<file path="config.mk">
export PLATFORM = asap7
export DESIGN_NAME = dap_baud_generator_flat
export DESIGN_NICKNAME = d
export VERILOG_FILES = /design/src/rtl/dap_baud_generator_if.sv /design/src/rtl/dap_baud_generator.sv /design/src/flat_wrapper.sv
export SDC_FILE = /design/constraint.sdc
export NUM_CORES = 1
export LEC_CHECK = 0
export ABC_CLOCK_PERIOD_IN_PS = 1000
export BUFFER_PORTS_ARGS = -buffer_cell BUFx2_ASAP7_75t_R
export CAP_MARGIN = 20
export CORE_ASPECT_RATIO = 1.1
export CORE_UTILIZATION = 35
export CORNER = TC
export CTS_BUF_LIST = BUFx8_ASAP7_75t_R
export DETAILED_ROUTE_END_ITERATION = 8
export SETUP_SLACK_MARGIN = 20.0
export SYNTH_ARGS = -nofsm -noshare
export SYNTH_HDL_FRONTEND = slang
export SYNTH_SLANG_ARGS = --single-unit
</file>
<file path="constraint.sdc">
# times in ps, capacitances in fF
create_clock -name clk -period 1000 [get_ports clk]
set_input_delay 50 -clock clk [delete_from_list [all_inputs] [get_ports clk]]
set_output_delay 50 -clock clk [all_outputs]
set_load 1 [all_outputs]
</file>
<file path="src/rtl/dap_baud_generator_if.sv">
// Register-window bus for the DAP baud generator: single-cycle write/read strobes
// with byte enables and a registered read-data return.
interface dap_baud_generator_if #(
  parameter int ADDR_WIDTH = 12
);
  // Strobe semantics: ahb_write_en / ahb_read_en are one-cycle pulses with no
  // back-pressure. A write commits on the clk edge ending the strobe cycle. Read
  // data appears on ahb_rdata the cycle after ahb_read_en and holds until the
  // next read.
  logic                  ahb_write_en;
  logic                  ahb_read_en;
  logic [ADDR_WIDTH-1:0] ahb_addr;
  logic [31:0]           ahb_wdata;
  logic [3:0]            ahb_byte_strobe;
  logic [31:0]           ahb_rdata;

  modport master (
    output ahb_write_en, ahb_read_en, ahb_addr, ahb_wdata, ahb_byte_strobe,
    input  ahb_rdata
  );

  modport slave (
    input  ahb_write_en, ahb_read_en, ahb_addr, ahb_wdata, ahb_byte_strobe,
    output ahb_rdata
  );
endinterface

</file>
<file path="src/rtl/dap_baud_generator.sv">
// Programmable serial-clock generator for the DAP SWD/JTAG sequencer: divides clk
// into sclk_out and emits drive (falling edge) and sampling strobes.
module dap_baud_generator #(
  parameter int                    ADDR_WIDTH = 12,
  parameter logic [ADDR_WIDTH-1:0] BASE_ADDR  = '0
) (
  input  logic                 clk,
  input  logic                 resetn,
  input  logic                 sclk_in,
  dap_baud_generator_if.slave  bus,
  output logic                 sclk_out,
  output logic                 sclk_negedge,
  output logic                 sclk_sampling
);

  logic        en_q;
  logic [31:0] div_q;
  logic [16:0] cnt_q;
  logic [15:0] h_cur_q;
  logic [16:0] s_cur_q;

  logic        hit_ctrl;
  logic        hit_div;
  logic        en_next;
  logic [31:0] div_next;
  logic [15:0] h_new;
  logic [16:0] p_new;
  logic [16:0] s_new;
  logic [16:0] p_cur;
  logic        wrap;
  logic        start;
  logic        run;

  logic [16:0] cnt_d;
  logic [15:0] h_d;
  logic [16:0] s_d;
  logic        sclk_d;
  logic        neg_d;
  logic        samp_d;

  // sclk_in exists only for pin compatibility with sibling DAP blocks.
  logic unused_sclk_in;
  assign unused_sclk_in = sclk_in;

  assign hit_ctrl = (bus.ahb_addr == BASE_ADDR);
  assign hit_div  = (bus.ahb_addr == BASE_ADDR + ADDR_WIDTH'(4));

  always_comb begin
    en_next  = en_q;
    div_next = div_q;
    if (bus.ahb_write_en && hit_ctrl && bus.ahb_byte_strobe[0]) begin
      en_next = bus.ahb_wdata[0];
    end
    for (int b = 0; b < 4; b++) begin
      if (bus.ahb_write_en && hit_div && bus.ahb_byte_strobe[b]) begin
        div_next[b*8 +: 8] = bus.ahb_wdata[b*8 +: 8];
      end
    end
  end

  // Effective timing derived from the programmed DIV; loaded into the shadow
  // copy only at a period start so a mid-period update never produces a runt.
  always_comb begin
    h_new = (div_q[15:0] == 16'd0) ? 16'd1 : div_q[15:0];
    p_new = {h_new, 1'b0};
    s_new = ({1'b0, div_q[31:16]} > (p_new - 17'd1)) ? (p_new - 17'd1)
                                                     : {1'b0, div_q[31:16]};
  end

  assign p_cur = {h_cur_q, 1'b0};
  assign wrap  = (cnt_q == p_cur - 17'd1);
  assign start = en_next && !en_q;
  assign run   = en_next && en_q;

  always_comb begin
    cnt_d  = 17'd0;
    h_d    = h_cur_q;
    s_d    = s_cur_q;
    sclk_d = 1'b1;
    neg_d  = 1'b0;
    samp_d = 1'b0;
    if (start || (run && wrap)) begin
      cnt_d  = 17'd0;
      h_d    = h_new;
      s_d    = s_new;
      sclk_d = 1'b0;
      neg_d  = 1'b1;
      samp_d = (s_new == 17'd0);
    end else if (run) begin
      cnt_d  = cnt_q + 17'd1;
      sclk_d = (cnt_d >= {1'b0, h_cur_q});
      samp_d = (cnt_d == s_cur_q);
    end
  end

  always_ff @(posedge clk or negedge resetn) begin
    if (!resetn) begin
      en_q          <= 1'b0;
      div_q         <= 32'h0001_0001;
      cnt_q         <= 17'd0;
      h_cur_q       <= 16'd1;
      s_cur_q       <= 17'd1;
      sclk_out      <= 1'b1;
      sclk_negedge  <= 1'b0;
      sclk_sampling <= 1'b0;
    end else begin
      en_q          <= en_next;
      div_q         <= div_next;
      cnt_q         <= cnt_d;
      h_cur_q       <= h_d;
      s_cur_q       <= s_d;
      sclk_out      <= sclk_d;
      sclk_negedge  <= neg_d;
      sclk_sampling <= samp_d;
    end
  end

  // Read mux samples pre-write register values, so a same-cycle write+read
  // returns the old contents.
  always_ff @(posedge clk or negedge resetn) begin
    if (!resetn) begin
      bus.ahb_rdata <= 32'd0;
    end else if (bus.ahb_read_en) begin
      if (hit_ctrl) begin
        bus.ahb_rdata <= {31'd0, en_q};
      end else if (hit_div) begin
        bus.ahb_rdata <= div_q;
      end else begin
        bus.ahb_rdata <= 32'd0;
      end
    end
  end

endmodule

</file>
<file path="src/flat_wrapper.sv">
// flat-port wrapper written by rule: the top's interface ports become plain ports
module dap_baud_generator_flat 
#(
  parameter int                    ADDR_WIDTH = 12,
  parameter logic [ADDR_WIDTH-1:0] BASE_ADDR  = '0
)
  (clk, resetn, sclk_in, sclk_out, sclk_negedge, sclk_sampling, bus_ahb_write_en, bus_ahb_read_en, bus_ahb_addr, bus_ahb_wdata, bus_ahb_byte_strobe, bus_ahb_rdata);
  dap_baud_generator_if #(.ADDR_WIDTH(ADDR_WIDTH)) bus_i ();
  input  logic clk;
  input  logic resetn;
  input  logic sclk_in;
  output logic sclk_out;
  output logic sclk_negedge;
  output logic sclk_sampling;
  input wire logic [$bits(bus_i.ahb_write_en)-1:0] bus_ahb_write_en;
  input wire logic [$bits(bus_i.ahb_read_en)-1:0] bus_ahb_read_en;
  input wire logic [$bits(bus_i.ahb_addr)-1:0] bus_ahb_addr;
  input wire logic [$bits(bus_i.ahb_wdata)-1:0] bus_ahb_wdata;
  input wire logic [$bits(bus_i.ahb_byte_strobe)-1:0] bus_ahb_byte_strobe;
  output wire logic [$bits(bus_i.ahb_rdata)-1:0] bus_ahb_rdata;
  assign bus_i.ahb_write_en = bus_ahb_write_en;
  assign bus_i.ahb_read_en = bus_ahb_read_en;
  assign bus_i.ahb_addr = bus_ahb_addr;
  assign bus_i.ahb_wdata = bus_ahb_wdata;
  assign bus_i.ahb_byte_strobe = bus_ahb_byte_strobe;
  assign bus_ahb_rdata = bus_i.ahb_rdata;
  dap_baud_generator #(.ADDR_WIDTH(ADDR_WIDTH), .BASE_ADDR(BASE_ADDR)) u_core (.clk(clk), .resetn(resetn), .sclk_in(sclk_in), .bus(bus_i), .sclk_out(sclk_out), .sclk_negedge(sclk_negedge), .sclk_sampling(sclk_sampling));
endmodule
</file>
After elaboration in Yosys (flattened, before gate mapping):

Cells that the tools add are included.

* register bits after elaboration: 118

* multiplexer cells: 12
* magnitude comparators: 2
* reductions and logical operators: 15
* eq/ne operators: 3
* $add $sub $neg: 3

Operators by type and width (count)
* $mux 32: 2
* $mux 17: 3
* $eq 17x17->1: 2
* $sub 17x1->17 const B: 2
* $add 17x1->17 const B: 1
* $ge 17x16->1: 1
* $gt 16x17->1: 1
* $logic_not 17->1: 1
* $logic_not 16->1: 1
* $mux 16: 1
* $eq 12x3->1 const B: 1
* $logic_not 12->1: 1
* $logic_and 1x1->1: 10
* $mux 1: 6
* $logic_not 1->1: 1
* $logic_or 1x1->1: 1

Logic depth before layout (Yosys ltp):

Gate-level depths: netlist (run 1).

* depth in word-level cells: 8
* gate-level depth with buffers: 14
* depth with buffers taken out: 10

Worst setup path before layout (run 1):

OpenSTA, ideal clock, no wires.

* path type: register -> register
* from: reg u_core.div_q[6]
* to: reg u_core.s_cur_q[8]
* period minus slack after synthesis: 459.0 ps
* arrival time: 432.9 ps
* slack: 541.0 ps
* library setup time: 26.1 ps
* cell stages (with the launch flop): 14
* cells stage by stage: DFFASRHQNx1 -> AND4x1 -> BUFx6f -> AND5x1 -> OA211x2 -> XNOR2x2 -> MAJx2 -> AO22x1 -> AO22x2 -> BUFx6f -> NOR2x2 -> BUFx6f -> AOI211x1 -> AOI21x1

* word-level cells in the longest chain between the ends: 5

RTL lines
* start: declaration: RTL line dap_baud_generator.sv:17 `logic [31:0] div_q;`
* start signal: assignment: RTL line dap_baud_generator.sv:108 `div_q <= div_next;`
* $logic_not 16->1: RTL line dap_baud_generator.sv:64 `h_new = (div_q[15:0] == 16'd0) ? 16'd1 : div_q[15:0];`
* $mux 16 (*): RTL line dap_baud_generator.sv:64
* $sub 17x1->17 (*): RTL line dap_baud_generator.sv:66 `s_new = ({1'b0, div_q[31:16]} > (p_new - 17'd1)) ? (p_new - 17'd1)`
* $gt 16x17->1: RTL line dap_baud_generator.sv:66
* $mux 17 (*): RTL line dap_baud_generator.sv:66
* end signal: assignment: RTL line dap_baud_generator.sv:102 `s_cur_q <= 17'd1;`
* end signal: assignment: RTL line dap_baud_generator.sv:111 `s_cur_q <= s_d;`
* end: declaration: RTL line dap_baud_generator.sv:20 `logic [16:0] s_cur_q;`

Every way passes the cells marked *; elsewhere a longest branch is shown, timed or not.
A chain may end at the register's enable or synchronous reset.

Final worst setup path (run 1):

* from: reg u_core.div_q[1]
* to: reg u_core.sclk_sampling

* word-level cells in the longest chain between the ends: 7

RTL lines
* $logic_not 16->1: RTL line dap_baud_generator.sv:64
* $mux 16 (*): RTL line dap_baud_generator.sv:64
* $sub 17x1->17 (*): RTL line dap_baud_generator.sv:66
* $gt 16x17->1: RTL line dap_baud_generator.sv:66
* $mux 17 (*): RTL line dap_baud_generator.sv:66
* $logic_not 17->1 (*): RTL line dap_baud_generator.sv:88 `samp_d = (s_new == 17'd0);`
* $mux 1 (*): RTL line dap_baud_generator.sv:82 `if (start || (run && wrap)) begin`
* via u_core.samp_d: RTL line dap_baud_generator.sv:39 `logic samp_d;`
* end signal: assignment: RTL line dap_baud_generator.sv:114 `sclk_sampling <= samp_d;`
* end: declaration: RTL line dap_baud_generator.sv:13 `output logic sclk_sampling`

Mark *: on every way through the listed nets, which the timed path passes. The rest lies on a longest branch.

==> flow_metrics.env, run 1 <==
export IMPL_result_of_the_run="finished clean"
export IMPL_synthesis_area_per_instance_um2=0.1426
export IMPL_req_time_crit_path_ps=1056
export IMPL_clock_latency_ps=63
export IMPL_die_width_um=18.92
export IMPL_groute_usage_overall_pct=7.522
export IMPL_clock_path_buffers=2
export IMPL_number_of_optimization_iterations_in_the_first_detailed_route_pass=4
export IMPL_htree_levels=4
export IMPL_grt_setup_unrepaired="false"
export IMPL_area_growth_syn_to_layout_pct=14.43
export IMPL_slew_of_the_pin_with_the_lowest_slew_margin_ps=209.9
export IMPL_grt_busiest_layer="M3"
export IMPL_summed_instance_area_of_the_synthesized_netlist_um2=110.2
export IMPL_most_common_layout_cells="DFFASRHQNx1_ASAP7_75t_R (117), TIEHIx1_ASAP7_75t_R (117), INVx1_ASAP7_75t_R (91), BUFx2_ASAP7_75t_R (85), OA21x2_ASAP7_75t_R (78)"
export IMPL_synth_yosys_seq_area_share_pct=40.24
export IMPL_final_hold_worst_slack_ps=2.773
export IMPL_cts_repair_resize_count=0
export IMPL_hold_path_class="input port to async pin"
export IMPL_fmax_ghz=1.787
export IMPL_synth_seq_cells=117
export IMPL_std_cell_rows=68
export IMPL_critPathMaxStageDelay_ps=92
export IMPL_floorplan_initialDensity_pct=35.63
export IMPL_grt_pass1_wl_um=3742
export IMPL_die_height_um=20.61
export IMPL_port_buffers=86
export IMPL_drt_iter0_markers=232
export IMPL_detail_route_drc_violations=0
export IMPL_grtUsagem2_pct=15.82
export IMPL_design_area_um2=126.1
export IMPL_setup_ws_ps=440.3
export IMPL_drt_antenna_net_count=0
export IMPL_num_nets_final=1003
export IMPL_routedLengthm2_um=897
export IMPL_post_synth_inst_count=773
export IMPL_route_detailed_wl_per_inst_um=2.177
export IMPL_synthDistinctLibCells=43
export IMPL_clk_root_buffer_cell="BUFx8_ASAP7_75t_R"
export IMPL_place_hpwl_um=1846
export IMPL_fill_cells=1587
export IMPL_max_cap_viol=0
export IMPL_multi_input_comb_area_um2=57.59
export IMPL_yosys_warnings=1
export IMPL_m4_length_um=129
export IMPL_stdcell_count=1098
export IMPL_power_density_nw_per_um2=2762
export IMPL_placer_congestion=0.5623
export IMPL_layout_worst_path_cycle_share_pct=55.97
export IMPL_globalRouteOverflowTotal=0
export IMPL_cts_hold_buffers_added=0
export IMPL_largest_net_degree_at_the_start_of_global_routing=69
export IMPL_critPathCaptureType="flip-flop"
export IMPL_placed_cells=1067
export IMPL_cell_by_cell_listing_of_the_critical_path="AND4x1 > AND5x2 > XNOR2x1 > XNOR2x2 > OA211x2 > AND4x1 > AO22x2 > NOR2x2 > AO21x1 > AO33x2"
export IMPL_period_needed_ps=559.7
export IMPL_post_cts_setup_buffers=0
export IMPL_place_area_um2=121.8
export IMPL_floorplan_io_pins=88
export IMPL_timing_critical_path_from_type="flip-flop"
export IMPL_cpMostUsedCell="AND4x1_ASAP7_75t_R"
export IMPL_irDropWorstVdd_uv=741.1
export IMPL_layout_skew_ps=4.561
export IMPL_dp_worst_setup_slack_ps=443.6
export IMPL_final_layout_size_suffix_gt1_share_pct=34.41
export IMPL_clock_sinks=117
export IMPL_routed_wl_m3_um=1300
export IMPL_setup_tns_final_ps=0
export IMPL_antenna_cells_inserted=0
export IMPL_crit_path_category="flip-flop to flip-flop"
export IMPL_report_power_total_mw=0.3484
export IMPL_setup_viol_count_final=0
export IMPL_drt_vias_per_instance=6.928
export IMPL_maxSlewViolCount=0
export IMPL_grt_m4_usage_pct=1.936
export IMPL_grt_use_m3_pct=16.68
export IMPL_hold_violations=0
export IMPL_wl_um=2390
export IMPL_fp_coreArea_um2=309.3
export IMPL_regArea_um2=44.35
export IMPL_cp_slowest_cell="AND4x1_ASAP7_75t_R"
export IMPL_die_area_um2=389.9
export IMPL_fin_util_pct=40.77
export IMPL_leakagePower_nw=107.0
export IMPL_number_of_global_route_vias_before_repair=7067
export IMPL_worst_ep_arrival_time_ps=616
export IMPL_via_count=7607
export IMPL_numCtsBuffers=17
export IMPL_timing_reg2reg_worst_path_depth=10
export IMPL_path_max_fanout=19
export IMPL_maxSlewHeadroom_pct=34.42
export IMPL_tritoncts="built"
export IMPL_path_clk_slew_ps=15
-- worst max-delay path: cells and delay by family (launching register included) --
kind,cells,cell delay (ps)
and+or+nand+nor,4,236
DFF,1,84
AOI/OAI and AO/OA,4,160
xor gates and xnor gates,2,63
-- layout make-up --
class / count / area share [%]
multi-input cells: 515 / 45.66
flip-flops and latches: 117 / 35.17
repair buffers: 91 / 5.376
tie cells: 117 / 4.058
inverters: 91 / 3.156
well taps: 136 / 3.145
clock buffers: 21 / 2.913
clock inverters: 10 / 0.5202
-- state kept, by name (all words and copies together) (netlist names) --
| signal | flops |
|---|---|
| u_core.bus.ahb_rdata | 32 |
| u_core.cnt_q | 17 |
| u_core.div_q | 32 |
| u_core.en_q | 1 |
| u_core.h_cur_q | 16 |
| u_core.s_cur_q | 16 |
| u_core.sclk_negedge | 1 |
| u_core.sclk_out | 1 |
| u_core.sclk_sampling | 1 |
-- synth_stat cells --
master,instances,area share [%]
AND2x2_ASAP7_75t_R,28,2.2
AND3x1_ASAP7_75t_R,27,2.1
AND4x1_ASAP7_75t_R,18,1.7
AND4x2_ASAP7_75t_R,1,0.11
AND5x1_ASAP7_75t_R,6,0.64
AND5x2_ASAP7_75t_R,3,0.79
AO21x1_ASAP7_75t_R,66,5.2
AO221x1_ASAP7_75t_R,3,0.40
AO222x2_ASAP7_75t_R,2,0.32
AO22x1_ASAP7_75t_R,5,0.60
AO22x2_ASAP7_75t_R,1,0.13
AO33x2_ASAP7_75t_R,1,0.13
AOI211x1_ASAP7_75t_R,3,0.48
AOI21x1_ASAP7_75t_R,8,0.85
AOI221x1_ASAP7_75t_R,1,0.19
AOI22x1_ASAP7_75t_R,2,0.26
BUFx2_ASAP7_75t_R,35,2.3
BUFx3_ASAP7_75t_R,5,0.40
BUFx4f_ASAP7_75t_R,2,0.21
BUFx6f_ASAP7_75t_R,7,0.93
DFFASRHQNx1_ASAP7_75t_R,117,40
INVx1_ASAP7_75t_R,91,3.6
MAJx2_ASAP7_75t_R,4,0.48
NAND2x1_ASAP7_75t_R,51,4.0
NAND3x1_ASAP7_75t_R,3,0.44
NOR2x1_ASAP7_75t_R,30,2.4
NOR2x2_ASAP7_75t_R,1,0.13
NOR3x1_ASAP7_75t_R,3,0.44
OA211x2_ASAP7_75t_R,13,1.4
OA21x2_ASAP7_75t_R,78,7.2
OA222x2_ASAP7_75t_R,1,0.16
OA22x2_ASAP7_75t_R,4,0.53
OA31x2_ASAP7_75t_R,2,0.40
OAI21x1_ASAP7_75t_R,16,1.7
OAI22x1_ASAP7_75t_R,33,4.4
OR2x2_ASAP7_75t_R,10,0.79
OR3x1_ASAP7_75t_R,15,1.2
OR4x1_ASAP7_75t_R,9,0.83
OR5x1_ASAP7_75t_R,4,0.42
TIEHIx1_ASAP7_75t_R,1,0.040
XNOR2x1_ASAP7_75t_R,3,0.48
XNOR2x2_ASAP7_75t_R,29,4.2
XOR2x2_ASAP7_75t_R,31,4.5
-- per-layer routing --
layer	vias up	part of all wire (%)
M1	2889	-
M2	4359	38
M3	284	54
M4	75	5.4
M5	0	2.6
M6	0	0
M7	-	0
-- final timing paths --
path | start | endpoint | slack, ps
max | u_core.div_q[1] | u_core.sclk_sampling | 440
min | resetn | u_core.bus.ahb_rdata[7] | 3
max reg2reg | u_core.div_q[1] | u_core.sclk_sampling | 440
min reg2reg | u_core.div_q[26] | u_core.bus.ahb_rdata[26] | 55
max in group asynchronous | resetn | u_core.sclk_out | 801
min in group clk | bus_ahb_wdata[16] | u_core.div_q[16] | 7
-- logic make-up (layout without fill, tap and decap cells) --
| kind of cell | count (synthesis) | after routing | share of synthesized area [%] |
|---|---|---|---|
| XOR/XNOR | 63 | 63 | 9.208 |
| flip-flops | 117 | 117 | 40.24 |
| other | 1 | 117 | 0.03969 |
| AO/OA/AOI/OAI | 239 | 239 | 24.33 |
| buffers and inverters | 140 | 213 | 7.461 |
| AND/OR/NAND/NOR | 209 | 209 | 18.24 |
| adder cells (fa/ha/maj) | 4 | 4 | 0.4763 |
-- power by group --
part           switching (mW)  total (mW)  internal, mW
logic                  0.0463       0.102        0.0555
registers              0.0145       0.119         0.104
clock network          0.0542       0.128        0.0734
(Power assumes the default switching activity.)
==> run 2, diff against run 1 <==
ABC_AREA = 1   (was not set)
ABC_CLOCK_PERIOD_IN_PS = 500   (was 1000)
clock period = 500 ps   (was 1000 ps; I/O delays follow)
==> run 2 against run 1 <==
Combinational power decreased by 43%. Utilization increased by 2.2 points. Largest cell class unchanged. Setup slack got worse by 410 ps. Largest power group unchanged.
==> flow_metrics.env, run 2 <==
export IMPL_floorplan_initialDensity_pct=35.52
export IMPL_groute_usage_overall_pct=7.672
export IMPL_layout_cells_most_common="INVx1_ASAP7_75t_R"
export IMPL_clock_path_buffers=2
export IMPL_most_common_layout_cells="INVx1_ASAP7_75t_R (142), BUFx2_ASAP7_75t_R (122), DFFASRHQNx1_ASAP7_75t_R (117), TIEHIx1_ASAP7_75t_R (117), NOR2x1_ASAP7_75t_R (107)"
export IMPL_power_density_nw_per_um2=3363
export IMPL_maxSlewViolCount=0
export IMPL_synth_main_ff_cell="DFFASRHQNx1_ASAP7_75t_R"
export IMPL_die_width_um=19.88
export IMPL_yosysTopAreaCellShare_pct=36.05
export IMPL_detail_route_drc_violations=0
export IMPL_num_nets_final=1262
export IMPL_floorplan_io_pins=88
export IMPL_maxSlewHeadroom_pct=47.91
export IMPL_leakagePower_nw=134.9
export IMPL_area_growth_syn_to_layout_pct=21.02
export IMPL_drt_antenna_net_count=0
export IMPL_netlist_top_cells_count="INVx1_ASAP7_75t_R (143), DFFASRHQNx1_ASAP7_75t_R (117), NOR2x1_ASAP7_75t_R (109)"
export IMPL_setup_ws_ps=27.02
export IMPL_yosys_area_top_type="DFFASRHQNx1_ASAP7_75t_R"
export IMPL_placer_congestion=0.5957
export IMPL_path_max_fanout=8
export IMPL_routedLengthm2_um=982
export IMPL_numCtsBuffers=17
export IMPL_m4_length_um=180
export IMPL_grt_pass1_wl_um=4178
export IMPL_antenna_cells_inserted=0
export IMPL_period_needed_ps=473.0
export IMPL_std_cell_rows=72
export IMPL_async_reset_ff_share_pct=100.0
export IMPL_post_synth_inst_count=929
export IMPL_hold_path_class="input port to async pin"
export IMPL_routed_wl_m3_um=1459
export IMPL_die_area_um2=430.6
export IMPL_die_height_um=21.66
export IMPL_layout_skew_ps=4.676
export IMPL_final_layout_size_suffix_gt1_share_pct=27.66
export IMPL_largest_net_degree_at_the_start_of_global_routing=49
export IMPL_highest_signal_layer="M5"
export IMPL_crit_path_category="flip-flop to flip-flop"
export IMPL_clock_sinks=117
export IMPL_fill_cells=1722
export IMPL_yosys_cell_count_top_type="INVx1_ASAP7_75t_R"
export IMPL_synthesis_area_per_instance_um2=0.1324
export IMPL_fp_coreArea_um2=346.4
export IMPL_req_time_crit_path_ps=542
export IMPL_slew_of_the_pin_with_the_lowest_slew_margin_ps=166.7
export IMPL_setup_tns_final_ps=0
export IMPL_number_of_global_route_vias_before_repair=8190
export IMPL_summed_instance_area_of_the_synthesized_netlist_um2=123.0
export IMPL_synth_seq_cells=117
export IMPL_route_detailed_wl_per_inst_um=1.966
export IMPL_timing_critical_path_from_type="flip-flop"
export IMPL_synth_yosys_seq_area_share_pct=36.05
export IMPL_layout_worst_path_cycle_share_pct=94.60
export IMPL_grt_setup_unrepaired="true"
export IMPL_biggestRegsByFlops="u_core.bus.ahb_rdata x32, u_core.div_q x32, u_core.cnt_q x17"
export IMPL_ys_top_cells_by_area="DFFASRHQNx1_ASAP7_75t_R (36%), NOR2x1_ASAP7_75t_R (7.7%), NAND2x1_ASAP7_75t_R (5.9%)"
export IMPL_path_clk_slew_ps=15
export IMPL_place_hpwl_um=2105
export IMPL_setup_viol_count_final=0
export IMPL_irDropWorstVdd_uv=1717
export IMPL_clock_latency_ps=63
export IMPL_critPathCaptureType="flip-flop"
export IMPL_number_of_optimization_iterations_in_the_first_detailed_route_pass=4
export IMPL_port_buffers=86
export IMPL_synthDistinctLibCells=40
export IMPL_wl_um=2686
export IMPL_hold_violations=0
export IMPL_dp_worst_setup_slack_ps=10.47
export IMPL_design_area_um2=148.9
export IMPL_clk_root_buffer_cell="BUFx8_ASAP7_75t_R"
export IMPL_max_cap_viol=0
export IMPL_tritoncts="built"
export IMPL_globalRouteOverflowTotal=0
export IMPL_result_of_the_run="finished clean"
export IMPL_fmax_ghz=2.114
export IMPL_yosys_warnings=1
export IMPL_drt_vias_per_instance=6.400
export IMPL_drt_iter0_markers=116
export IMPL_htree_levels=4
export IMPL_via_count=8742
export IMPL_place_area_um2=138.6
export IMPL_worst_ep_arrival_time_ps=515
[run 2: cell types whose count changed in the layout (fill, tap and decap cells not counted), moves of 31 or more]
cell,previous run,this run
NAND3x1_ASAP7_75t_R,3,37
NAND2x1_ASAP7_75t_R,51,82
NOR2x1_ASAP7_75t_R,30,107
BUFx3_ASAP7_75t_R,5,56
OAI21x1_ASAP7_75t_R,16,47
OAI22x1_ASAP7_75t_R,33,1
BUFx2_ASAP7_75t_R,85,122
AOI21x1_ASAP7_75t_R,8,53
OA21x2_ASAP7_75t_R,78,5
INVx1_ASAP7_75t_R,91,142
[run 2: area by class of cell]
cell class	instances	area, µm²	share of cell area, %
Multi-Input combinational cell	616	68.00	45.67
Sequential cell	117	44.35	29.79
Timing Repair Buffer	193	15.92	10.69
Inverter	146	6.503	4.367
Tie cell	117	5.118	3.437
Clock buffer	24	4.199	2.820
Tap cell	144	4.199	2.820
Clock inverter	8	0.5540	0.3721
Timing Repair inverter	1	0.05832	0.03917
[run 2: path summary, 6_finish.rpt]
path | slack (ps) | start | end | depth (start not counted)
worst max-delay path | 27 | u_core.div_q[5] | u_core.sclk_sampling | 19
min in group clk | 10 | bus_ahb_byte_strobe[2] | u_core.div_q[19] | 3
max in group asynchronous | 398 | resetn | u_core.div_q[16] | 5
worst min-delay path | 5 | resetn | u_core.h_cur_q[0] | 4
worst min register to register | 68 | u_core.s_cur_q[0] | u_core.s_cur_q[0] | 1
worst max register to register | 27 | u_core.div_q[5] | u_core.sclk_sampling | 19
[run 2: timing repair]
action	4_1_cts	5_1_grt
endpoints found under the hold margin	63	1
gates resized for setup	3	10
cloned	2	1
setup buffers	6	18
hold buffers	36	1
setup endpoints to repair	17	41
pin swaps	5	23
[run 2: logic make-up (layout without fill, tap and decap cells)]
family,after synthesis,after routing,synth area share [%]
compound gates,216,216,19.30
buf+inv,195,372,8.804
other cells,1,117,0.03555
xor+xnor,50,50,6.529
fa+ha+maj,2,2,0.2133
simple gates,348,348,29.07
flops,117,117,36.05
[run 2: routing by layer]
layer  vias up  global-route usage [%]
M5           0                   1.899
M7           -                       0
M2        4805                   16.41
M4          69                   1.929
M1        3448                       -
M6           0                       0
M3         420                   16.88
[run 2: where the power goes]
group	leakage, nW	switching, mW	internal [mW]
registers	17.2	0.00171	0.162
clock network	6.29	0.113	0.166
logic	111	0.0342	0.0235
[run 2: worst max-delay path, stage by stage (launching register included)]
cell	delay [ps]
DFFASRHQNx1_ASAP7_75t_R	68
NAND2x2_ASAP7_75t_R	17
NOR2x2_ASAP7_75t_R	20
NAND2x2_ASAP7_75t_R	21
OAI21x1_ASAP7_75t_R	33
NOR2x2_ASAP7_75t_R	27
XOR2x2_ASAP7_75t_R	46
NOR2x2_ASAP7_75t_R	15
NOR2x1_ASAP7_75t_R	16
NAND2x1_ASAP7_75t_R	12
NOR2x1_ASAP7_75t_R	12
NAND2x1_ASAP7_75t_R	15
AOI21x1_ASAP7_75t_R	26
BUFx6f_ASAP7_75t_R	30
OAI21x1_ASAP7_75t_R	12
NAND2x1_ASAP7_75t_R	20
NAND2x1_ASAP7_75t_R	13
NOR2x1_ASAP7_75t_R	13
NAND2x1_ASAP7_75t_R	14
OAI21x1_ASAP7_75t_R	15
[run 2: metrics by stage]
stage	hold WS, ps	total power, mW	std cells	util (%)
after floorplan	-1.668	0.2032	1045	-
final	4.622	0.5007	1366	42.98
after global placement	41.23	0.2190	1270	40.01
after global routing	2.562	0.5159	1366	42.98
after CTS	0.1962	0.5025	1346	42.38
after detailed placement	41.70	0.2193	1270	40.01
==> run 3, diff against run 2 <==
--- a/config.mk
+++ b/config.mk
@@ -14,3 +14,2 @@
 export CORNER = TC
-export CTS_BUF_LIST = BUFx8_ASAP7_75t_R
 export DETAILED_ROUTE_END_ITERATION = 8
--- a/constraint.sdc
+++ b/constraint.sdc
@@ -4,2 +4,2 @@
 set_output_delay 25 -clock clk [all_outputs]
-set_load 1 [all_outputs]
+set_load 0.5 [all_outputs]
==> run 3 against run 2 <==
Clock power grew 17%. Final cell count grew 4.9%. Total power grew 11%. Flip-flop and latch count did not move. Critical path depth unchanged. Register-to-register slack about the same. Setup slack improved by 0.10 ps. Wire length increased by 1.3%. Sequential share of layout area down 1.2 points. Non-clock buffer count up 67. Critical path type unchanged. Largest power group unchanged.
==> flow_metrics.env, run 3 (synthesis results as in run 2) <==
export IMPL_result_of_the_run="finished clean"
export IMPL_req_time_crit_path_ps=575
export IMPL_max_cap_viol=0
export IMPL_m4_length_um=169
export IMPL_slew_of_the_pin_with_the_lowest_slew_margin_ps=171.3
export IMPL_biggestRegsByFlops="u_core.bus.ahb_rdata x32, u_core.div_q x32, u_core.cnt_q x17"
export IMPL_critPathCaptureType="flip-flop"
export IMPL_cp_slowest_cell="DFFASRHQNx1_ASAP7_75t_R"
export IMPL_crit_path_category="flip-flop to flip-flop"
export IMPL_floorplan_io_pins=88
export IMPL_cpMostUsedCell="OAI21x1_ASAP7_75t_R"
export IMPL_drt_iter0_markers=132
export IMPL_path_clk_slew_ps=14
export IMPL_area_growth_syn_to_layout_pct=25.94
export IMPL_fmax_ghz=2.115
export IMPL_final_layout_size_suffix_gt1_share_pct=31.65
export IMPL_power_switching_mw=0.1555
export IMPL_maxSlewViolCount=0
export IMPL_drt_antenna_net_count=0
export IMPL_irDropWorstVdd_uv=1869
export IMPL_layout_skew_ps=5.702
export IMPL_critPathMaxStageDelay_ps=68
export IMPL_report_power_total_mw=0.5533
export IMPL_grt_pass1_wl_um=4249
export IMPL_wl_um=2721
export IMPL_routed_wl_m3_um=1491
export IMPL_route_detailed_wl_per_inst_um=1.899
export IMPL_power_report_internal_total_mw=0.3976
export IMPL_port_buffers=86
export IMPL_number_of_global_route_vias_before_repair=8449
export IMPL_die_area_um2=430.6
export IMPL_timing_critical_path_from_type="flip-flop"
export IMPL_layout_cells_most_common="BUFx2_ASAP7_75t_R"
export IMPL_htree_levels=4
export IMPL_leakagePower_nw=144.4
export IMPL_placer_congestion=0.5957
export IMPL_grt_setup_unrepaired="true"
export IMPL_die_height_um=21.66
export IMPL_clock_latency_ps=84
export IMPL_critical_path_n_buffers_inverters=2
export IMPL_std_cell_rows=72
export IMPL_via_count=9020
export IMPL_groute_usage_overall_pct=7.767
export IMPL_clk_root_buffer_cell="BUFx4_ASAP7_75t_R"
export IMPL_globalRouteOverflowTotal=0
export IMPL_place_area_um2=138.6
export IMPL_clock_path_buffers=2
export IMPL_num_nets_final=1329
export IMPL_clock_sinks=117
export IMPL_timing_critical_path_max_delay_family="simple AND/OR/NAND/NOR gates"
export IMPL_power_density_nw_per_um2=3571
export IMPL_drt_vias_per_instance=6.294
export IMPL_setup_tns_final_ps=0
export IMPL_antenna_cells_inserted=0
export IMPL_number_of_optimization_iterations_in_the_first_detailed_route_pass=4
export IMPL_path_max_fanout=7
export IMPL_hold_violations=0
export IMPL_share_comb_of_total_power_pct=11.3
export IMPL_power_share_sequential_pct=29.6
export IMPL_tritoncts="built"
export IMPL_largest_net_degree_at_the_start_of_global_routing=49
export IMPL_numCtsBuffers=17
export IMPL_period_needed_ps=472.9
export IMPL_most_common_layout_cells="BUFx2_ASAP7_75t_R (185), INVx1_ASAP7_75t_R (141), DFFASRHQNx1_ASAP7_75t_R (117), TIEHIx1_ASAP7_75t_R (117), NOR2x1_ASAP7_75t_R (107)"
export IMPL_place_hpwl_um=2105
export IMPL_worst_ep_arrival_time_ps=548
export IMPL_design_area_um2=155.0
export IMPL_hold_path_class="input port to flip-flop"
export IMPL_fp_coreArea_um2=346.4
export IMPL_cell_by_cell_listing_of_the_critical_path="NAND2x2 > NOR2x2 > NAND2x2 > OAI21x1 > NOR2x2 > BUFx6f > NAND3x1 > AOI21x1 > OAI21x1 > NOR2x1 > NAND2x1 > AOI21x1 > BUFx6f > OAI21x1 > OAI21x1 > NAND2x1 > NOR2x1 > NAND2x1 > OAI21x1"
export IMPL_floorplan_initialDensity_pct=35.52
export IMPL_clockPowerShare_pct=59.1
export IMPL_power_share_switching_pct=28.11
export IMPL_routedLengthm2_um=993
export IMPL_setup_viol_count_final=0
export IMPL_maxSlewHeadroom_pct=46.46
export IMPL_detail_route_drc_violations=0
export IMPL_die_width_um=19.88
export IMPL_layout_worst_path_cycle_share_pct=94.58
run 3: changes by cell type in the layout (fill, tap and decap cells not counted), moves of 2 or more:
| cell | before | now |
|---|---|---|
| BUFx10_ASAP7_75t_R | 0 | 19 |
| BUFx3_ASAP7_75t_R | 56 | 59 |
| BUFx6f_ASAP7_75t_R | 13 | 15 |
| BUFx2_ASAP7_75t_R | 122 | 185 |
| BUFx8_ASAP7_75t_R | 24 | 7 |
run 3: metrics by stage:
stage	hold WS (ps)	utilization, %	worst slack (ps)	instances
floorplan	-1.668	-	16.76	1045
global placement	41.23	40.01	12.85	1270
detailed placement	41.70	40.01	10.47	1270
CTS	0.2134	43.90	14.93	1409
global route	1.273	44.73	10.84	1433
finish	6.241	44.73	27.12	1433
run 3: worst reg2reg max path: stages (launching register included):
cell and delay (ps):
DFFASRHQNx1_ASAP7_75t_R 68, NAND2x2_ASAP7_75t_R 17, NOR2x2_ASAP7_75t_R 20, NAND2x2_ASAP7_75t_R 22
OAI21x1_ASAP7_75t_R 34, NOR2x2_ASAP7_75t_R 28, BUFx6f_ASAP7_75t_R 26, NAND3x1_ASAP7_75t_R 20
AOI21x1_ASAP7_75t_R 19, OAI21x1_ASAP7_75t_R 23, NOR2x1_ASAP7_75t_R 18, NAND2x1_ASAP7_75t_R 22
AOI21x1_ASAP7_75t_R 22, BUFx6f_ASAP7_75t_R 28, OAI21x1_ASAP7_75t_R 17, OAI21x1_ASAP7_75t_R 18
NAND2x1_ASAP7_75t_R 18, NOR2x1_ASAP7_75t_R 13, NAND2x1_ASAP7_75t_R 18, OAI21x1_ASAP7_75t_R 13
run 3: repair_timing:
item                                   4_1_cts  5_1_grt
setup buffers                                6       23
endpoints found under the hold margin       74        0
cloned                                       2        1
gates resized for setup                      3       12
setup endpoints to repair                   29       36
hold buffers                                99        0
pin swaps                                    5       26
run 3: power by group through the flow:
stage               combinational, mW  sequential [mW]  clock (mW)
finish                         0.0626            0.164       0.327
global route                   0.0660            0.164       0.340
CTS                            0.0615            0.164       0.331
detailed placement             0.0517            0.168           0
global placement               0.0515            0.168           0
floorplan                      0.0358            0.167           0
run 3: path summary, 6_finish.rpt:
check,from,cells after the start,slack [ps],end
max,u_core.div_q[5],19,27,u_core.sclk_sampling
min,bus_ahb_byte_strobe[2],4,6,u_core.div_q[22]
max reg2reg,u_core.div_q[5],19,27,u_core.sclk_sampling
min reg2reg,u_core.s_cur_q[0],1,68,u_core.s_cur_q[0]
max in group asynchronous,resetn,5,378,u_core.h_cur_q[0]
min in group asynchronous,resetn,5,11,u_core.div_q[3]
run 3: metal layers:
layer  vias up  global-route usage (%)  share of wire [%]
M1        3582                       -                  -
M2        4975                   16.41                 36
M3         392                   17.24                 55
M4          71                   2.057                6.2
M5           0                   1.825                2.4
M6           0                       0                  0
M7           -                       0                  0
run 3: cell type report:
| type | count | area, µm² |
|---|---|---|
| inverters | 146 | 6.488 |
| tie cells | 117 | 5.118 |
| clock buffers | 27 | 5.074 |
| well taps | 144 | 4.199 |
| flip-flops and latches | 117 | 44.35 |
| repair inverters | 1 | 0.05832 |
| clock inverters | 5 | 0.3937 |
| fillers | 1729 | 191.5 |
| multi-input cells | 616 | 68.19 |
| repair buffers | 260 | 21.08 |
